File: src/rtl/regfile_pkg.sv
// Shared register-file constants and write-address decode helper.
// Pure declarations: no latency, no flow control.
package regfile_pkg;

  localparam int DATA_W   = 32;
  localparam int ADDR_W   = 5;
  localparam int NUM_REGS = 32;
  localparam logic [ADDR_W-1:0] REG_ZERO = 5'd0;

  function automatic logic [NUM_REGS-1:0] addr_onehot(input logic [ADDR_W-1:0] a);
    logic [NUM_REGS-1:0] oh;
    oh    = '0;
    oh[a] = 1'b1;
    return oh;
  endfunction

endpackage

File: src/rtl/reg_file_2r1w_if.sv
// Read/write port bundle of the 2R1W register file (decode stage reads, writeback writes).
// Reads are 0-cycle combinational, the write lands on the next clock edge; no backpressure.
interface reg_file_2r1w_if;
  import regfile_pkg::*;

  logic [ADDR_W-1:0] ard1;
  logic [ADDR_W-1:0] ard2;
  logic [ADDR_W-1:0] awr;
  logic [DATA_W-1:0] din;
  logic              wren;
  logic [DATA_W-1:0] dout1;
  logic [DATA_W-1:0] dout2;

  modport master (output ard1, ard2, awr, din, wren, input dout1, dout2);
  modport slave  (input ard1, ard2, awr, din, wren, output dout1, dout2);
endinterface

File: src/rtl/mux32to1.sv
// 32-way read selector feeding one register-file read port.
// Purely combinational, 0-cycle latency; no flow control.
module mux32to1
  import regfile_pkg::*;
(
  input  logic [DATA_W-1:0] din [NUM_REGS],
  input  logic [ADDR_W-1:0] sel,
  output logic [DATA_W-1:0] dout
);

  assign dout = din[sel];

endmodule

File: src/rtl/reg32_we.sv
// One register with synchronous load enable and asynchronous active-low clear.
// Load takes effect at the rising edge; the register never stalls.
module reg32_we #(
  parameter int W = 32
) (
  input  logic         clk,
  input  logic         rst_n,
  input  logic         ld,
  input  logic [W-1:0] d,
  output logic [W-1:0] q
);

  always_ff @(posedge clk or negedge rst_n) begin
    if (!rst_n)  q <= '0;
    else if (ld) q <= d;
  end

endmodule

File: src/rtl/reg_file_2r1w.sv
// 32x32 register file: two combinational reads, one write at the clock edge; optional write-through
// forwarding under REGFILE_BYPASS_EN. Read latency 0 cycles, write visible next cycle; never stalls.
module reg_file_2r1w
  import regfile_pkg::*;
#(
  parameter bit ZERO_REG = 1'b1
) (
  input  logic                  clk,
  input  logic                  rst_n,
  reg_file_2r1w_if.slave        rf
);

  logic [NUM_REGS-1:0] we_vec;
  logic [DATA_W-1:0]   regs [NUM_REGS];
  logic [DATA_W-1:0]   rd1;
  logic [DATA_W-1:0]   rd2;

  assign we_vec = addr_onehot(rf.awr) & {NUM_REGS{rf.wren}};

  for (genvar i = 0; i < NUM_REGS; i++) begin : g_reg
    if (i == 0 && ZERO_REG) begin : g_zero
      // Hardwired R0: its decoded enable is intentionally left without a load.
      logic unused_we0;
      assign unused_we0 = we_vec[0];
      assign regs[i]    = '0;
    end else begin : g_store
      reg32_we #(.W(DATA_W)) u_reg (
        .clk   (clk),
        .rst_n (rst_n),
        .ld    (we_vec[i]),
        .d     (rf.din),
        .q     (regs[i])
      );
    end
  end

  mux32to1 u_mux1 (.din(regs), .sel(rf.ard1), .dout(rd1));
  mux32to1 u_mux2 (.din(regs), .sel(rf.ard2), .dout(rd2));

`ifdef REGFILE_BYPASS_EN
  logic wr_live;
  logic hit1;
  logic hit2;

  // Forwarding is gated by reset so the ports read 0 while the array is held clear.
  assign wr_live  = rst_n && rf.wren && !(ZERO_REG && (rf.awr == REG_ZERO));
  assign hit1     = wr_live && (rf.awr == rf.ard1);
  assign hit2     = wr_live && (rf.awr == rf.ard2);
  assign rf.dout1 = hit1 ? rf.din : rd1;
  assign rf.dout2 = hit2 ? rf.din : rd2;
`else
  assign rf.dout1 = rd1;
  assign rf.dout2 = rd2;
`endif

endmodule

File: src/flat_wrapper.sv
// flat-port wrapper written by rule: the top's interface ports become plain ports
module reg_file_2r1w_flat import regfile_pkg::*;
#(
  parameter bit ZERO_REG = 1'b1
)
  (clk, rst_n, rf_ard1, rf_ard2, rf_awr, rf_din, rf_wren, rf_dout1, rf_dout2);
  reg_file_2r1w_if rf_i ();
  input  logic clk;
  input  logic rst_n;
  input wire logic [$bits(rf_i.ard1)-1:0] rf_ard1;
  input wire logic [$bits(rf_i.ard2)-1:0] rf_ard2;
  input wire logic [$bits(rf_i.awr)-1:0] rf_awr;
  input wire logic [$bits(rf_i.din)-1:0] rf_din;
  input wire logic [$bits(rf_i.wren)-1:0] rf_wren;
  output wire logic [$bits(rf_i.dout1)-1:0] rf_dout1;
  output wire logic [$bits(rf_i.dout2)-1:0] rf_dout2;
  assign rf_i.ard1 = rf_ard1;
  assign rf_i.ard2 = rf_ard2;
  assign rf_i.awr = rf_awr;
  assign rf_i.din = rf_din;
  assign rf_i.wren = rf_wren;
  assign rf_dout1 = rf_i.dout1;
  assign rf_dout2 = rf_i.dout2;
  reg_file_2r1w #(.ZERO_REG(ZERO_REG)) u_core (.clk(clk), .rst_n(rst_n), .rf(rf_i));
endmodule
File: config.mk
export PLATFORM = ihp-sg13g2
export DESIGN_NAME = reg_file_2r1w_flat
export DESIGN_NICKNAME = d
export VERILOG_FILES = /design/src/rtl/regfile_pkg.sv /design/src/rtl/reg_file_2r1w_if.sv /design/src/rtl/mux32to1.sv /design/src/rtl/reg32_we.sv /design/src/rtl/reg_file_2r1w.sv /design/src/flat_wrapper.sv
export SDC_FILE = /design/constraint.sdc
export NUM_CORES = 2
export LEC_CHECK = 0
export CORE_UTILIZATION = 50
export CTS_BUF_LIST = sg13g2_buf_8 sg13g2_buf_16
export CTS_CLUSTER_DIAMETER = 80
export CTS_CLUSTER_SIZE = 7
export DETAILED_ROUTE_END_ITERATION = 8
export DONT_BUFFER_PORTS = 1
export GPL_TIMING_DRIVEN = 0
export PLACE_DENSITY = 0.7
export SYNTH_ARGS = -nofsm -noshare
export SYNTH_HDL_FRONTEND = slang
export SYNTH_HIERARCHICAL = 1
export SYNTH_SLANG_ARGS = --single-unit
File: constraint.sdc
create_clock -name clk -period 1.1 [get_ports clk]
set_input_delay 0.11 -clock clk [delete_from_list [all_inputs] [get_ports clk]]
set_output_delay 0.11 -clock clk [all_outputs]
set_load 0.01 [all_outputs]
-- Yosys cells after proc, flatten, opt, wreduce, memory -nomap -nowiden
Cells that the tools add are included.
- logic and storage cells: 47
- ROM bits: 0
- flip-flop bits (word level): 992
- memory bits (writable): 0
- output and inout bits: 64
- input bits: 50
- latch bits: 0
- memories kept: 0
- shifts and indexed selects: 0
- magnitude comparators: 4
- multiplexer cells: 8
- equality and inequality tests: 0
- $mul: 0
- bitwise operators: 3
- reductions and logical operators: 1
- div/mod/pow operators: 0
- add/sub/neg operators: 0
- operator list (operator ; number):
    32-bit binary-select mux with 5-bit select ; 2
    32-bit two-way mux ; 4
    32-bit bitwise AND ; 1
    6-bit >= comparator, second input constant ; 2
    5-bit inverter with 6-bit output ; 2
    5-bit by 6-bit < comparator with 1-bit output, second input constant ; 1
    1-bit demux with 5-bit select ; 1
    5-bit by 1-bit >= comparator with 1-bit output, second input constant ; 1
    1-bit logical AND ; 1
    1-bit two-way mux ; 1

-- Depth between registers and ports, before layout
- depth in word-level cells: 5
- gate-level depth with buffers: 8
- gate-level depth less buffers: 4

-- Modules after synthesis
Netlist, hierarchy kept.
- by module, submodules not included (module ; area an instance (um^2) ; cells each ; times used ; sequential area each (um^2)):
    reg32_we ; 2333.3 ; 68 ; 31 ; 1567.6
    mux32to1 ; 16113.7 ; 743 ; 2 ; 0.0
    reg_file_2r1w ; 491.7 ; 47 ; 1 ; 0.0

-- Worst setup path after synthesis
OpenSTA, ideal clock, no wires.
- path type: input-to-reg
- start: input port rf_awr[1]
- end: register u_core.g_reg[10].g_store.u_reg.q[25]
- stages: 6
- setup time: 122 ps
- arrival: 958 ps
- setup slack: 21 ps
- buffers on the path: 3
- data required time: 978 ps
- cell sequence: nand2_1 -> buf_2 -> nor4_1 -> buf_16 -> buf_16 -> mux2_1
- word-level cells in the longest chain between the ends: 5
- elaborated cells on any way between the ends: 6
- those cells by class: 2 x order compare; 2 x mux; 1 x bitwise; 1 x reduce/logical
- ends and longest elaborated chain (element ; line ; text):
    from (decl) ; flat_wrapper.sv:12 ; input wire logic [$bits(rf_i.awr)-1:0] rf_awr;
    5-bit by 6-bit < comparator with 1-bit output (implied by the code) / 5-bit by 1-bit >= comparator with 1-bit output (equally long branches) ; regfile_pkg.sv:13 ; oh[a] = 1'b1;
    1-bit logical AND (implied by the code) ; regfile_pkg.sv:13 ;
    1-bit two-way mux (implied by the code) ; regfile_pkg.sv:13 ;
    1-bit demux with 5-bit select * ; regfile_pkg.sv:13 ;
    32-bit bitwise AND * ; reg_file_2r1w.sv:18 ; assign we_vec = addr_onehot(rf.awr) & {NUM_REGS{rf.wren}};
    via u_core.we_vec[10] ; reg_file_2r1w.sv:13 ; logic [NUM_REGS-1:0] we_vec;
    to (signal assigned) ; reg32_we.sv:14 ; if (!rst_n) q <= '0;
    to (signal assigned) ; reg32_we.sv:15 ; else if (ld) q <= d;
    to (decl) ; reg32_we.sv:10 ; output logic [W-1:0] q
The timed path passes the listed nets; every way through them passes the cells marked *.
A chain may end at the register's enable or synchronous reset.

-- Worst setup path in the final report
- start: input port rf_awr[0]
- end: register u_core.g_reg[15].g_store.u_reg.q[25]
- word-level cells in the longest chain between the ends: 5
- elaborated cells on any way between the ends: 6
- those cells by class: 2 x order compare; 2 x mux; 1 x bitwise; 1 x reduce/logical
- ends and longest elaborated chain (element ; line):
    5-bit by 6-bit < comparator with 1-bit output (implied by the code) / 5-bit by 1-bit >= comparator with 1-bit output (equally long branches) ; regfile_pkg.sv:13
    1-bit logical AND (implied by the code) ; regfile_pkg.sv:13
    1-bit two-way mux (implied by the code) ; regfile_pkg.sv:13
    1-bit demux with 5-bit select * ; regfile_pkg.sv:13
    32-bit bitwise AND * ; reg_file_2r1w.sv:18
    via u_core.we_vec[15] ; reg_file_2r1w.sv:13
    to (signal assigned) ; reg32_we.sv:14
    to (signal assigned) ; reg32_we.sv:15
    to (decl) ; reg32_we.sv:10
Marked as above.

==> flow_summary.json <==
{
  "wirelength_mm": 318,
  "routed_via_density": 8.45,
  "wire_per_inst_um": 68.5,
  "cts_tree": "done",
  "synth_warnings": 37,
  "hpwl_mm": 221,
  "violations": "negative hold slack, max-fanout violations, negative setup slack",
  "worstSetupPathType": "primary input to register",
  "num_io_pins": 114,
  "utilization": 0.614,
  "rrSetupSlack_ns": 0.56,
  "relSlewSlack": 0.771,
  "crit_path_max_fanout": 8,
  "area_delta_synth_final_pct": 21.4,
  "wl_metal2_mm": 146,
  "final_cell_mix": "1062 x mux2_1, 831 x dfrbpq_1, 511 x buf_16, 458 x mux4_1, 394 x buf_1",
  "core_region_area_um2": 208000,
  "largest_register_ffs": 992,
  "fin_hold_ws_ns": -0.141,
  "vias": 39242,
  "layout.nets": 4671,
  "worstMarginPinSlew_ns": 0.573,
  "die_x_um": 493,
  "min_period_ns": 1.64,
  "slowest_stage": "nand4_1",
  "min-delay-path-class": "primary input to async pin",
  "skew_ns": 0,
  "rsz0062_at_grt": "true",
  "drv_cap": 0,
  "tap_cells": 0,
  "grt.metal2_usage": 0.350,
  "setup_viol": 858,
  "port_buffers": 0,
  "track_usage": 0.155,
  "grt_pass1_wl_mm": 397,
  "regMostFlops": "u_core/g.g_store.u_reg/q",
  "antenna_found_initial": 1,
  "syn_inst": 3641,
  "grt_max_degree": 233,
  "p_total_w": 0.119,
  "use_metal4": 0.0224,
  "rows": 120,
  "clockBufferDepth": 4,
  "die_h_um": 493,
  "cts_sinks": 992,
  "max_stage_delay_ns": 0.40,
  "grt-ovfl-total": 0,
  "grt_pass1_vias": 36719,
  "ys_types": 32,
  "gr-max-usage-layer": "Metal2",
  "synthTopCellsByArea": "dfrbpq_1 46%, mux2_1 18%, mux4_1 17%",
  "outcome": "finished, violations left",
  "reg_top3": "u_core/g.g_store.u_reg/q (992)",
  "worstPathRequired_ns": 1.39,
  "p_leak_nw": 6500,
  "ys_ff_latch": 992,
  "fmax_mhz": 612,
  "netlist.area_leader.share": 0.463,
  "syn_avg_cell_area_um2": 28.9,
  "critPathLaunchType": "primary input",
  "ctsRootBufferMaster": "buf_16",
  "antenna_left": 0,
  "drc": 0,
  "tns_ns": -244.19,
  "fin_ws_ns": -0.535,
  "reg2reg_to": "u_core/g_reg[16].g_store.u_reg/q[16]$_DFFE_PN0P_",
  "use_metal3": 0.257,
  "r2r_start": "u_core/g_reg[16].g_store.u_reg/q[16]$_DFFE_PN0P_",
  "drv_fanout": 1,
  "dr.pass1.iters": 5,
  "max-vdd-ir-drop_mv": 12.1,
  "yosys.area.top_type": "dfrbpq_1",
  "drv_slew": 0,
  "first_iter_violations": 3679,
  "htreeDepth": 5,
  "dieArea_um2": 243000,
  "clkTransAtPathRegs_ns": 0.02,
  "wl_metal3_mm": 143,
  "end_kind": "register",
  "reg2reg_depth": 2,
  "gp_congestion": 0.517,
  "clk_latency_ns": 0.41,
  "layout_commonest_cell": "mux2_1",
  "wl_metal4_mm": 27.7,
  "drive_above_1_share": 0.251,
  "period_share": 1.49,
  "cp_data_arrival_time_ns": 1.93,
  "hold_violations": 66,
  "synth-seq-area-share": 0.463,
  "path_cells": "buf_8 > buf_1 > nand4_1 > nor2_1 > buf_16 > buf_16 > buf_1 > mux2_1",
  "power.density_nw_per_um2": 932,
  "start_util": 0.506,
  "tritoncts.num_buffers": 193,
  "syn_area_um2": 105000
}
==> worst max-delay path: cells and delay by family <==
kind          cells  cell delay (ns)
buf+inv           5             0.88
mux               1             0.26
simple gates      2             0.69
==> worst max-delay path by stage <==
stage                                                             endpoint  slack, ns                                            from
after floorplan           u_core/g_reg[10].g_store.u_reg/q[25]$_DFFE_PN0P_       0.02                                       rf_awr[1]
after global placement    u_core/g_reg[16].g_store.u_reg/q[25]$_DFFE_PN0P_      -2.24                                           rst_n
after detailed placement  u_core/g_reg[16].g_store.u_reg/q[26]$_DFFE_PN0P_      -2.52                                           rst_n
after CTS                                                      rf_dout1[2]      -0.57  u_core/g_reg[7].g_store.u_reg/q[2]$_DFFE_PN0P_
after global routing                                           rf_dout1[2]      -0.63  u_core/g_reg[3].g_store.u_reg/q[2]$_DFFE_PN0P_
final                     u_core/g_reg[15].g_store.u_reg/q[25]$_DFFE_PN0P_      -0.54                                       rf_awr[0]
==> kinds of logic after synthesis <==
group / Yosys count / synth area share
multiplexers: 1582 / 0.361
flip-flops: 992 / 0.463
AND/OR/NAND/NOR: 509 / 0.0511
buffers and inverters: 339 / 0.106
other: 1 / 0.0000691
AO/OA/AOI/OAI: 218 / 0.0189
==> per-layer routing <==
metal   vias up  share of wire
Metal5        -         0.0045
Metal2    19884           0.46
Metal3     2064           0.45
Metal4       89          0.087
Metal1    17205              -
==> timing repair <==
action                      CTS  global route
pin swaps                   108             4
setup endpoints to repair  1521          1458
gates cloned                  8             0
hold endpoints to repair    992             0
resized for setup           601           341
setup buffers                83            46
hold buffers                 32             0
==> stage by stage <==
| step | instance area [µm²] | setup WS, ns | instances |
|---|---|---|---|
| CTS | 122000 | -0.567 | 4307 |
| floorplan | 106000 | 0.0207 | 3704 |
| global placement | 106000 | -2.24 | 3704 |
| global route | 128000 | -0.625 | 4645 |
| detailed placement | 107000 | -2.52 | 3967 |
| finish | 128000 | -0.535 | 4646 |
==> cell usage after synthesis <==
cell type	instances
a21o_1	2
and2_1	2
buf_1	2
buf_16	176
buf_2	14
buf_4	43
buf_8	100
dfrbpq_1	992
inv_1	2
inv_2	2
mux2_1	1062
mux2_2	62
mux4_1	458
nand2_1	8
nand2_2	1
nand2b_1	6
nand2b_2	9
nand3_1	4
nand3b_1	10
nand4_1	3
nor2_1	130
nor2_2	12
nor2b_1	6
nor2b_2	6
nor3_1	20
nor4_1	33
nor4_2	58
o21ai_1	216
or2_1	187
or3_1	2
or4_1	12
tielo	1
==> report_power, final <==
| part | switching, W | internal, W |
|---|---|---|
| clock network | 0.0130 | 0.0278 |
| logic | 0.00619 | 0.0101 |
| registers | 0.00359 | 0.0583 |
==> cell type report <==
| class | instances | area (µm²) |
|---|---|---|
| clock inverter | 8 | 47.2 |
| timing repair buffer | 724 | 11700 |
| tie | 64 | 464 |
| multi-input combinational | 2309 | 45400 |
| fill | 8872 | 80200 |
| clock buffer | 211 | 9530 |
| sequential | 992 | 48900 |
| antenna | 1 | 5.44 |
| buffer | 333 | 11500 |
| inverter | 4 | 25.4 |
No activity file was read; power rests on OpenSTA's default activity.
